==> src/rtl/loop_ctrl_pkg.sv <==
// loop_ctrl_pkg: shared state encoding and parameter defaults for the loop controller
package loop_ctrl_pkg;
  localparam int CNT_W_DEF = 8;
  localparam int FAULT_N_DEF = 4;
  typedef enum logic [2:0] {IDLE, ON_BLANK, ON, OFF, FAULT} state_t;
endpackage

==> src/rtl/loop_sync2.sv <==
// loop_sync2: two-flop synchroniser for an asynchronous level input
module loop_sync2 (
  input  logic clk,
  input  logic rst,
  input  logic d,
  output logic q
);
  logic m;
  always_ff @(posedge clk) begin
    if (rst) {q, m} <= 2'b00;
    else {q, m} <= {m, d};
  end
endmodule

==> src/rtl/loop_ctrl_pwm.sv <==
// loop_ctrl_pwm: fixed-period PWM drive with leading-edge blanking, cycle-by-cycle trip and fault latch
module loop_ctrl_pwm
  import loop_ctrl_pkg::*;
#(
  parameter int CNT_W = CNT_W_DEF,
  parameter int FAULT_N = FAULT_N_DEF
) (
  input  logic             CELCLK,
  input  logic             CELRST,
  input  logic             CELV,
  input  logic             CELG,
  input  logic             SUB,
  input  logic             en,
  input  logic [CNT_W-1:0] period,
  input  logic [CNT_W-1:0] duty,
  input  logic [3:0]       blank,
  input  logic             trip,
  output logic             drv,
  output logic             cyc_start,
  output logic             trip_flag,
  output logic             fault
);
  localparam int EW = $clog2(FAULT_N + 1);
  state_t state;
  logic [CNT_W-1:0] cnt, cnt_nx, sh_period, sh_duty, p_sh, d_sh, p_in, d_in, bl_sh, bl_in;
  logic [EW-1:0] early_cnt;
  logic early, trip_s, unused_pins;
  assign unused_pins = ^{CELV, CELG, SUB};
  loop_sync2 u_sync (.clk(CELCLK), .rst(CELRST), .d(trip), .q(trip_s));
  // live values decide the cycle being started, shadows govern the cycle in flight
  assign p_in = period < CNT_W'(2) ? CNT_W'(2) : period;
  assign d_in = duty > p_in - 1'b1 ? p_in - 1'b1 : duty;
  assign bl_in = CNT_W'(blank) < d_in ? CNT_W'(blank) : d_in;
  assign p_sh = sh_period < CNT_W'(2) ? CNT_W'(2) : sh_period;
  assign d_sh = sh_duty > p_sh - 1'b1 ? p_sh - 1'b1 : sh_duty;
  assign bl_sh = CNT_W'(blank) < d_sh ? CNT_W'(blank) : d_sh;
  assign cnt_nx = cnt + 1'b1;
  always_ff @(posedge CELCLK) begin
    if (CELRST) begin
      state <= IDLE;
      cnt <= '0;
      drv <= 1'b0;
      cyc_start <= 1'b0;
      trip_flag <= 1'b0;
      fault <= 1'b0;
      early_cnt <= '0;
      early <= 1'b0;
      sh_period <= '0;
      sh_duty <= '0;
    end else if (!en) begin
      state <= IDLE;
      cnt <= '0;
      drv <= 1'b0;
      cyc_start <= 1'b0;
      trip_flag <= 1'b0;
      fault <= 1'b0;
      early_cnt <= '0;
      early <= 1'b0;
    end else if (state != FAULT) begin
      if (state == IDLE || cnt == p_sh - 1'b1) begin
        state <= d_in == '0 ? OFF : (bl_in == '0 ? ON : ON_BLANK);
        cnt <= '0;
        drv <= d_in != '0;
        cyc_start <= 1'b1;
        trip_flag <= 1'b0;
        early <= 1'b0;
        sh_period <= period;
        sh_duty <= duty;
        if (state != IDLE && !early) early_cnt <= '0;
      end else begin
        cnt <= cnt_nx;
        cyc_start <= 1'b0;
        if (state == ON && trip_s) begin
          state <= OFF;
          drv <= 1'b0;
          trip_flag <= 1'b1;
          if (cnt == bl_sh) begin
            early <= 1'b1;
            early_cnt <= early_cnt + 1'b1;
            if (early_cnt == EW'(FAULT_N - 1)) begin
              state <= FAULT;
              fault <= 1'b1;
            end
          end
        end else if (state != OFF && cnt_nx == d_sh) begin
          state <= OFF;
          drv <= 1'b0;
        end else if (state == ON_BLANK && cnt_nx >= bl_sh) begin
          state <= ON;
        end
      end
    end
  end
endmodule

==> config.mk <==
export PLATFORM = ihp-sg13g2
export DESIGN_NAME = loop_ctrl_pwm
export DESIGN_NICKNAME = d
export VERILOG_FILES = /design/src/rtl/loop_ctrl_pkg.sv /design/src/rtl/loop_sync2.sv /design/src/rtl/loop_ctrl_pwm.sv
export SDC_FILE = /design/constraint.sdc
export NUM_CORES = 1
export LEC_CHECK = 0
export ABC_AREA = 1
export BUFFER_PORTS_ARGS = -buffer_cell sg13g2_buf_2
export CORE_MARGIN = 20
export CORE_UTILIZATION = 60
export CTS_CLUSTER_DIAMETER = 50
export CTS_CLUSTER_SIZE = 8
export DETAILED_ROUTE_END_ITERATION = 6
export PLACE_DENSITY = 0.82
export RECOVER_POWER = 50
export SLEW_MARGIN = 40
export SYNTH_ARGS = -nofsm -noshare
export SYNTH_HDL_FRONTEND = slang
export SYNTH_SLANG_ARGS = --single-unit
==> constraint.sdc <==
create_clock -name CELCLK -period 3.3 [get_ports CELCLK]
set_input_delay 0.165 -clock CELCLK [delete_from_list [all_inputs] [get_ports CELCLK]]
set_output_delay 0.165 -clock CELCLK [all_outputs]
set_load 0.005 [all_outputs]
==> metrics.md, run 1 <==
| Metric | Value |
|---|---|
| Status | `finished clean` |
| First-pass GRT wire length | `15.9 mm` |
| Pwr dens | `approximately 260 nW/µm²` |
| Antenna viol nets, final | `0` |
| Starting Density | `64.3%` |
| Post-route setup TNS | `0 ns` |
| Most Crowded Layer GR | `Metal2` |
| Reg-to-reg setup timing slack | `approximately 0.39 ns` |
| Vias | `2,864` |
| Grt Metal2 use | `roughly 20%` |
| Metal4 usage | `0%` |
| Max-Cap Viols | `0` |
| Hpwl dp | `a little under 8 mm` |
| N_diodes | `0` |
| Worst path required time | `~3.4 ns` |
| Cell Rows | `23` |
| DR WL Metal3 | `between 4 and 5 mm` |
| Synth Register Bits | `37` |
| Clock Latency Late Sink | `0.23 ns` |
| Layout overhead on the synthesized area | `12.6%` |
| Worst hold path type | `in2reg` |
| Synthesis Warnings | `1` |
| Worst r2r dst | `state[1]` |
| Top post-synthesis cells by area | `dfrbpq_1 (35%), nand2_1 (9.9%), nor2_1 (7.0%), o21ai_1 (6.2%), inv_1 (6.0%)` |
| CP Capture Type | `flop` |
| Endpoints failing setup | `0` |
| CTS resizes | `0` |
| Clock sinks | `37` |
| Total congestion overflow | `0` |
| Post-synthesis cell area | `about 5200 µm²` |
| Num CTS Buffers | `9` |
| PnR worst setup slack | `around 0.39 ns` |
| CTS tree | `done` |
| Via/cell ratio | `approximately 5.7` |
| Worst Setup SP | `sh_period[2]` |
| CTS Root Cell | `buf_4` |
| Highest net fanout along the worst path | `8` |
| Htree depth | `3` |
| Synth top area share | `35.2%` |
| Pins Over Slew Limit | `0` |
| DR WL/cell | `between 15 and 20 µm` |
| Port bufs | `27` |
| Tap Cells | `0` |
| Postcts setup bufs | `0` |
| Initial antenna violation count | `0` |
| Largest net degree at the start of global routing | `9` |
| Maximum VDD drop | `roughly 2300 µV` |
| I/O Pins | `31` |
| Seq/Total Area, Yosys | `between 30% and 40%` |
| Post-synth top area cell | `dfrbpq_1` |
| Core area | `~8000 µm²` |
| Metal2 WL | `around 4.7 mm` |
| Die Height | `approximately 130 µm` |
| CTS clk-pin slew, worst paths | `about 0.040 ns` |
| Drt pass-1 iters | `4` |
| Type of origin of the critical path | `flop` |
| Die area | `approximately 18,000 µm²` |
| Worst Skew | `approximately 0.0043 ns` |
| Vias in the first global route | `2,791` |
| Tcrit/Tclk final | `88.3%` |
| Rel. slew slack | `roughly 85%` |
| Unique masters post-synth | `28` |
| Dpl ws | `0.460 ns` |
| Gr usage total | `around 7.9%` |
| CP Capture Point | `state[1]` |
| Final hold vios | `0` |
| Worst Max-Slew Pin Slew | `0.367 ns` |
| Detailed Route Iter0 Violations | `between 150 and 200` |
| Grt Metal3 use | `between 10% and 20%` |
| Min Tclk post-route | `2.91 ns` |
| Most used DFF post-synth | `dfrbpq_1` |
| Max-fanout violation count | `0` |
| Worst r2r path cells | `24` |
| P_leak | `about 160 nW` |
| CP arrival | `3.03 ns` |
| Share of layout cells above drive strength 1 | `between 10% and 20%` |
| Die Wd | `~130 µm` |
| Max Clk Rate | `~0.34 GHz` |
| Setup CP Type | `reg2reg` |
| Metal4 wire len | `roughly 440 µm` |
| Synth Area per Inst | `~12 µm²` |
| Cell count after synthesis | `427` |
| Hold-fix buffers, CTS | `0` |
| Clock Path Buffers | `2` |
| DRT Wirelength | `around 9.5 mm` |
| RSZ-0062 raised after global routing | `false` |
| Final Wtd Congestion | `around 0.52` |
| DRC Markers | `0` |
| Worst reg2reg path startpoint | `sh_period[2]` |
| Nets | `roughly 530` |
==> kinds of logic after synthesis <==
| family | share of synthesized area [%] |
|---|---|
| flops | 35.2 |
| other cells | 0.141 |
| compound gates | 15.3 |
| simple gates | 36.5 |
| buf+inv | 7.82 |
| xor+xnor | 5.07 |
==> per-stage QoR <==
step | util [%] | instances | cell area [µm²] | total power [mW] | hold WS, ns
finish | 72.4 | 505 | 5800 | 1.50 | 0.0695
CTS | 72.5 | 505 | 5810 | 1.50 | 0.0641
global placement | 70.7 | 493 | 5660 | 1.27 | 0.249
floorplan | - | 463 | 5410 | 1.17 | 0.218
global route | 72.4 | 505 | 5800 | 1.60 | 0.0450
detailed placement | 70.7 | 493 | 5660 | 1.28 | 0.254
==> cells in the final DEF, fill, tap and decap left out, drive strengths merged <==
cell type and instances:
nor3 12, xor2 5, nand3 29, nand2b 7
a221oi 2, xnor2 13, buf 47, nand2 88
a21o 1, o21ai 35, inv 62, a22oi 12
a21oi 33, nor4 5, dfrbpq 37, nor2 55
tiehi 37, nor2b 13, nand4 8, and2 1
nand3b 3
==> power by group <==
group	switching, mW	total, mW	internal (mW)
registers	0.0228	0.687	0.664
logic	0.388	0.598	0.210
clock network	0.109	0.212	0.103
total	0.520	1.50	0.976
==> registers in the layout, indices dropped and copies added (netlist names) <==
name,cells
cnt,8
cyc_start,1
drv,1
early,1
early_cnt,3
fault,1
sh_duty,8
sh_period,8
state,3
trip_flag,1
u_sync.m,1
u_sync.q,1
==> worst min-delay path by stage <==
stage / endpoint / slack [ns] / cells after the start / from
finish: u_sync.m / 0.07 / 2 / CELRST
global route: u_sync.m / 0.04 / 2 / CELRST
CTS: u_sync.m / 0.06 / 2 / CELRST
detailed placement: u_sync.q / 0.25 / 1 / u_sync.m
global placement: u_sync.q / 0.25 / 1 / u_sync.m
floorplan: u_sync.m / 0.22 / 1 / CELRST
==> area by class of cell <==
class                           count  area (µm²)
Multi-Input combinational cell    322        2930
Fill cell                         417        2210
Sequential cell                    37        1810
Inverter                           59         328
Timing Repair Buffer               38         318
Tie cell                           37         269
Clock buffer                        9         131
Clock inverter                      3        16.3
==> layer usage <==
metal,share of wire (%),vias up
Metal1,-,1547
Metal2,49,1228
Metal3,46,86
Metal4,4.7,3
Metal5,0.18,-
==> worst max-delay path, stage by stage, from the launching register on <==
cell and delay, ns:
dfrbpq_1 0.23, nor2_1 0.07, nand2_1 0.05, nor2_2 0.06
nor3_2 0.15, nand4_1 0.25, nand2_1 0.17, a22oi_1 0.12
nand2_2 0.08, nand2_2 0.07, buf_1 0.15, nand2_1 0.06
o21ai_1 0.09, nor2_1 0.08, nand2_1 0.07, nor2_2 0.15
nand2_2 0.14, nand2_2 0.06, nand2_2 0.06, xnor2_1 0.12
nor2_2 0.11, nand4_1 0.25, nand2_1 0.09, nand2_1 0.06
nor2b_1 0.07
==> cells in the mapped netlist (2+ instances only) <==
cell type and count:
nor2_2 5, a21oi_1 33, nor2b_2 2, buf_1 7, xnor2_1 13, dfrbpq_1 37
a221oi_1 2, nor2_1 50, inv_1 57, nand2_1 70, nor4_1 5, nand4_1 8
nand2b_1 7, nor3_1 11, nand3b_1 3, nor2b_1 11, a22oi_1 12, nand2_2 18
nand3_1 29, xor2_1 5, o21ai_1 35
(Power assumes the default switching activity.)
==> run 2: changes to the inputs <==
--- a/config.mk
+++ b/config.mk
@@ -13,7 +13,6 @@
 export CTS_CLUSTER_SIZE = 8
 export DETAILED_ROUTE_END_ITERATION = 6
 export PLACE_DENSITY = 0.82
-export RECOVER_POWER = 50
 export SLEW_MARGIN = 40
 export SYNTH_ARGS = -nofsm -noshare
 export SYNTH_HDL_FRONTEND = slang
==> run 2 against run 1 <==
  * Clock power hardly changed
  * Count of clock-buffer cells in the layout stayed put
  * First-iteration DRC count is 5.3% lower
  * Non-clock buffer count stayed put
  * Flip-flop and latch count stayed put
==> metrics.md, run 2 (synthesis results as in run 1) <==
| Metric | Value |
|---|---|
| Tap Cells | `0` |
| WHS Endpoint | `u_sync.m` |
| Htree depth | `3` |
| Setup CP Type | `reg2reg` |
| CTS tree | `done` |
| Die Height | `133 µm` |
| DR WL/cell | `between 15 and 20 µm` |
| Worst Max-Slew Pin Slew | `between 0.3 and 0.4 ns` |
| Bufs and invs on worst path | `1` |
| Vias | `about 2,900` |
| Worst Skew | `~0.0052 ns` |
| Clock share of power | `between 10 and 15%` |
| Die Wd | `around 130 µm` |
| I/O Pins | `31` |
| Gate power share | `~40%` |
| DP Cell Count | `a little under 500` |
| Core area | `roughly 8000 µm²` |
| First-pass GRT wire length | `around 16 mm` |
| Max-Cap Viols | `0` |
| Min Tclk post-route | `around 2.9 ns` |
| Vias in the first global route | `around 2,800` |
| Share of layout cells above drive strength 1 | `approximately an eighth` |
| Switch Pwr | `~0.52 mW` |
| Status | `finished clean` |
| Highest net fanout along the worst path | `8` |
| Largest net degree at the start of global routing | `9` |
| Biggest regs | `cnt: 8 flops, sh_duty: 8 flops, sh_period: 8 flops` |
| Area post-placement | `approximately 5700 µm²` |
| Slowest library cell on the worst path | `nand4_1` |
| Hpwl dp | `approximately 7.8 mm` |
| Type of origin of the critical path | `flop` |
| Hold WS | `approximately 0.073 ns` |
| Postcts setup bufs | `0` |
| Maximum VDD drop | `around 2300 µV` |
| Worst r2r path cells | `24` |
| Crit-path leading delay family | `simple AND/OR/NAND/NOR gates` |
| Starting Density | `64.3%` |
| Pins Over Slew Limit | `0` |
| CTS Root Cell | `buf_4` |
| Reg power frac | `45.9%` |
| Most frequent cell on the critical path | `nand2_1` |
| Pwr dens | `between 200 and 300 nW/µm²` |
| Gr usage total | `~7.9%` |
| Rel. slew slack | `85.7%` |
| Antenna viol nets, final | `0` |
| Worst hold path type | `in2reg` |
| DRT Wirelength | `approximately 9.5 mm` |
| Metal4 wire len | `438 µm` |
| Sw frac | `approximately 35%` |
| Endpoints failing setup | `0` |
| CTS clk-pin slew, worst paths | `0.04 ns` |
| Crit-path max cell delay | `0.25 ns` |
| Max layer used | `Metal4` |
| Clock Latency Late Sink | `0.22 ns` |
| Die area | `roughly 18,000 µm²` |
| Cell Rows | `23` |
| Tcrit/Tclk final | `87.8%` |
| Most common cell after layout, fill and taps aside | `nand2_1` |
| Max-fanout violation count | `0` |
| Final Core Density | `between 70 and 80%` |
| Fillers | `414` |
| Max Clk Rate | `about 0.35 GHz` |
| Design Area, Final | `between 5000 and 6000 µm²` |
| Int Power | `0.977 mW` |
| Drt pass-1 iters | `4` |
| Nets | `about 530` |
| Num CTS Buffers | `9` |
| Critical hold path startpoint | `CELRST` |
| N_diodes | `0` |
| RSZ-0062 raised after global routing | `false` |
| Worst r2r dst | `state[1]` |
| Final hold vios | `0` |
| P_leak | `approximately 160 nW` |
| Post-route setup TNS | `0 ns` |
| Port bufs | `27` |
| CP arrival | `between 3 and 4 ns` |
| CP Capture Type | `flop` |
| Clock sinks | `37` |
| Crit-path cells | `nor2_1, nand2_1, nor2_2, nor3_2, nand4_1, nand2_1, a22oi_1, nand2_2, nand2_2, buf_1, nand2_1, o21ai_1, nor2_1, nand2_1, nor2_2, nand2_2, nand2_2, nand2_2, xnor2_1, nor2_2, nand4_1, nand2_1, nand2_1, nor2b_1` |
| Metal2 WL | `4.65 mm` |
| Finished Layout Cells | `between 500 and 600` |
| Hold-fix buffers, CTS | `0` |
| Worst path required time | `approximately 3.4 ns` |
| DRC Markers | `0` |
| Final Wtd Congestion | `0.523` |
| Commonest cells after routing, fill and taps aside | `nand2_1 (70), inv_1 (60), nor2_1 (50)` |
| Via/cell ratio | `approximately 5.6` |
| Detailed Route Iter0 Violations | `about 140` |
| Hold path depth | `2` |
| Layout overhead on the synthesized area | `12.8%` |
| DR WL Metal3 | `4.37 mm` |
| Clock Path Buffers | `2` |
| Worst reg2reg path startpoint | `sh_period[2]` |
| Reg-to-reg setup timing slack | `slightly above 0.4 ns` |
| Initial antenna violation count | `0` |
| CTS resizes | `0` |
| Total congestion overflow | `0` |
-- run 2: cell count changes in the layout (fill, tap and decap cells not counted) --
cell,previous run,this run
buf_1,15,11
buf_2,23,27
-- run 2: final cells by class --
type / count / area (µm²) / area share, %
multi-input combinational: 322 / 2930 / 50.4
sequential: 37 / 1810 / 31.2
inverter: 59 / 328 / 5.65
timing repair buffer: 38 / 325 / 5.59
tie: 37 / 269 / 4.62
clock buffer: 9 / 131 / 2.25
clock inverter: 3 / 16.3 / 0.281
-- run 2: worst max path at each step --
stage	startpoint	endpoint	slack [ns]	cells past startpoint
floorplan	sh_period[4]	early_cnt[2]	1.01	30
detailed placement	sh_period[1]	state[1]	0.46	24
global placement	sh_period[1]	state[1]	0.54	24
global route	sh_period[2]	early_cnt[2]	0.08	25
CTS	sh_period[1]	state[1]	0.43	24
finish	sh_period[2]	state[1]	0.40	24
-- run 2: metrics by stage --
step / setup slack [ns] / power, mW
2_1_floorplan: 1.01 / 1.17
3_3_place_gp: 0.543 / 1.27
3_5_place_dp: 0.460 / 1.28
4_1_cts: 0.430 / 1.50
5_1_grt: 0.0763 / 1.60
6_report: 0.403 / 1.50
-- run 2: metal layers --
| layer | GRT usage [%] | vias to the layer above |
|---|---|---|
| Metal5 | 0 | - |
| Metal3 | 12.8 | 76 |
| Metal2 | 19.7 | 1231 |
| Metal1 | - | 1546 |
| Metal4 | 0 | 0 |
-- run 2: worst reg2reg max path, delay by kind of cell (launching register included) --
kind            cells  stage delay, ns
compound gates      2            0.20
xor+xnor            1            0.12
buf+inv             1            0.15
flops               1            0.23
simple gates       20            2.09
-- run 2: power by group through the flow --
| stage | clock network, mW | logic (mW) | registers (mW) |
|---|---|---|---|
| after floorplan | 0 | 0.478 | 0.688 |
| after global placement | 0 | 0.573 | 0.692 |
| after detailed placement | 0 | 0.589 | 0.694 |
| after CTS | 0.216 | 0.594 | 0.686 |
| after global routing | 0.235 | 0.674 | 0.689 |
| final | 0.211 | 0.598 | 0.687 |
==> run 3: changes to the inputs <==
--- a/config.mk
+++ b/config.mk
@@ -7,11 +7,13 @@
 export LEC_CHECK = 0
 export ABC_AREA = 1
 export BUFFER_PORTS_ARGS = -buffer_cell sg13g2_buf_2
+export CAP_MARGIN = 15
 export CORE_MARGIN = 20
 export CORE_UTILIZATION = 60
 export CTS_CLUSTER_DIAMETER = 50
 export CTS_CLUSTER_SIZE = 8
 export DETAILED_ROUTE_END_ITERATION = 6
+export MAX_ROUTING_LAYER = Metal4
 export PLACE_DENSITY = 0.82
 export SLEW_MARGIN = 40
 export SYNTH_ARGS = -nofsm -noshare
==> run 3 against run 2 <==
  * Final area unchanged
  * Power about the same
  * Routed wire length grew 0.18%
  * Largest cell class unchanged
  * Combinational power barely moved
  * Flip-flop and latch count did not move
  * Count of clock-buffer cells in the layout stayed put
  * Register-to-register slack about the same
  * Clock skew barely moved
  * Cell count unchanged
  * Via count grew 0.35%
==> metrics.md, run 3 (synthesis results as in run 1) <==
| Metric | Value |
|---|---|
| Status | `finished clean` |
| Worst Max-Slew Pin Slew | `0.364 ns` |
| Final hold vios | `0` |
| Biggest regs | `cnt: 8 flops, sh_duty: 8 flops, sh_period: 8 flops` |
| Die area | `17,600 µm²` |
| Pwr dens | `between 200 and 300 nW/µm²` |
| Hold WS | `roughly 0.07 ns` |
| Cell Rows | `23` |
| Maximum VDD drop | `approximately 2300 µV` |
| Commonest cells after routing, fill and taps aside | `nand2_1 (70), inv_1 (60), nor2_1 (50)` |
| Htree depth | `3` |
| Nets | `roughly 530` |
| Rel. slew slack | `85.5%` |
| Max-fanout violation count | `0` |
| Max-Cap Viols | `0` |
| Hold-fix buffers, CTS | `0` |
| CTS tree | `done` |
| I/O Pins | `31` |
| Setup CP Type | `reg2reg` |
| CP arrival | `approximately 3.0 ns` |
| Worst Skew | `0.00535 ns` |
| N_diodes | `0` |
| Detailed Route Iter0 Violations | `between 100 and 150` |
| Type of origin of the critical path | `flop` |
| P_leak | `159 nW` |
| CP Capture Type | `flop` |
| CTS Root Cell | `buf_4` |
| Largest net degree at the start of global routing | `9` |
| Clock sinks | `37` |
| Tcrit/Tclk final | `slightly below 90%` |
| DRC Markers | `0` |
| Endpoints failing setup | `0` |
| Vias | `about 2,900` |
| Tap Cells | `0` |
| Final Wtd Congestion | `between 0.6 and 0.7` |
| Min Tclk post-route | `between 2 and 3 ns` |
| DP Cell Count | `around 490` |
| Int Power | `just under 1 mW` |
| Area post-placement | `between 5000 and 6000 µm²` |
| Port bufs | `27` |
| Final Core Density | `between 70 and 80%` |
| Die Height | `133 µm` |
| Design Area, Final | `roughly 5800 µm²` |
| Finished Layout Cells | `505` |
| Core area | `8010 µm²` |
| Worst path required time | `3.42 ns` |
| Sw frac | `roughly a third` |
| Drt pass-1 iters | `4` |
| Switch Pwr | `0.517 mW` |
| Clock share of power | `14.1%` |
| Starting Density | `between 60 and 70%` |
| Gr usage total | `~11%` |
| RSZ-0062 raised after global routing | `false` |
| Antenna viol nets, final | `0` |
| Clock Path Buffers | `2` |
| Hpwl dp | `7.75 mm` |
| Postcts setup bufs | `0` |
| Worst hold path type | `in2reg` |
| CTS resizes | `0` |
| DRT Wirelength | `around 9.5 mm` |
| Share of layout cells above drive strength 1 | `approximately 13%` |
| Vias in the first global route | `about 2,800` |
| Clock Latency Late Sink | `approximately 0.23 ns` |
| Reg power frac | `between 40% and 50%` |
| Post-route setup TNS | `0 ns` |
| Max Clk Rate | `approximately 0.35 GHz` |
| Gate power share | `roughly two fifths` |
| CTS clk-pin slew, worst paths | `approximately 0.040 ns` |
| Initial antenna violation count | `0` |
| Total congestion overflow | `0` |
| First-pass GRT wire length | `15.9 mm` |
| Most common cell after layout, fill and taps aside | `nand2_1` |
| Die Wd | `around 130 µm` |
| Via/cell ratio | `between 5 and 6` |
| Num CTS Buffers | `9` |
| DR WL/cell | `between 15 and 20 µm` |
| Highest net fanout along the worst path | `8` |
| Layout overhead on the synthesized area | `12.8%` |
| Pins Over Slew Limit | `0` |
run 3: cell counts in the layout (fill, tap and decap cells not counted):
No cell type changed its count.
run 3: area by class of cell:
class                      count  area (µm²)
tie                           37         269
fill                         414        2200
sequential                    37        1810
clock buffer                   9         131
inverter                      59         328
clock inverter                 3        16.3
multi-input combinational    322        2930
timing repair buffer          38         325
run 3: final timing paths:
| check | from | endpoint | slack [ns] | cells past startpoint |
|---|---|---|---|---|
| worst min-delay path | CELRST | u_sync.m | 0.07 | 2 |
| worst max-delay path | sh_period[2] | state[1] | 0.40 | 23 |
| worst max register to register | sh_period[2] | state[1] | 0.40 | 23 |
| worst min register to register | u_sync.m | u_sync.q | 0.27 | 1 |
run 3: power groups by stage:
stage               Clock, mW  Combinational [mW]  Sequential, mW
floorplan                   0               0.478           0.688
global placement            0               0.573           0.692
detailed placement          0               0.589           0.694
CTS                     0.216               0.594           0.686
global route            0.235               0.674           0.689
finish                  0.211               0.597           0.687
run 3: worst max-delay path: stages (launching register included):
cell      delay [ns]
dfrbpq_1        0.23
nor2_1          0.07
nand2_1         0.05
nor2_2          0.06
nor3_2          0.15
nand4_1         0.26
nand2_1         0.17
a22oi_1         0.12
nand2_2         0.08
nand2_2         0.07
buf_1           0.15
o21ai_1         0.21
nor2_1          0.07
nor2_1          0.08
nand2_2         0.12
nand2_2         0.09
nand2b_1        0.09
nand3_1         0.05
nand3_1         0.10
nor2b_2         0.12
nand4_1         0.24
nand2_1         0.09
nand2_1         0.06
nor2b_1         0.07
run 3: through the flow:
step,power (mW),setup slack (ns)
floorplan,1.17,1.01
global placement,1.27,0.543
detailed placement,1.28,0.460
CTS,1.50,0.430
global route,1.60,0.0765
finish,1.49,0.404
run 3: routing by layer:
| metal | routed length, µm | global-route usage, % | vias up |
|---|---|---|---|
| Metal1 | - | - | 1547 |
| Metal2 | 4740 | 19.8 | 1236 |
| Metal3 | 4330 | 12.8 | 80 |
| Metal4 | 402 | 0 | 0 |
| Metal5 | 0 | - | - |
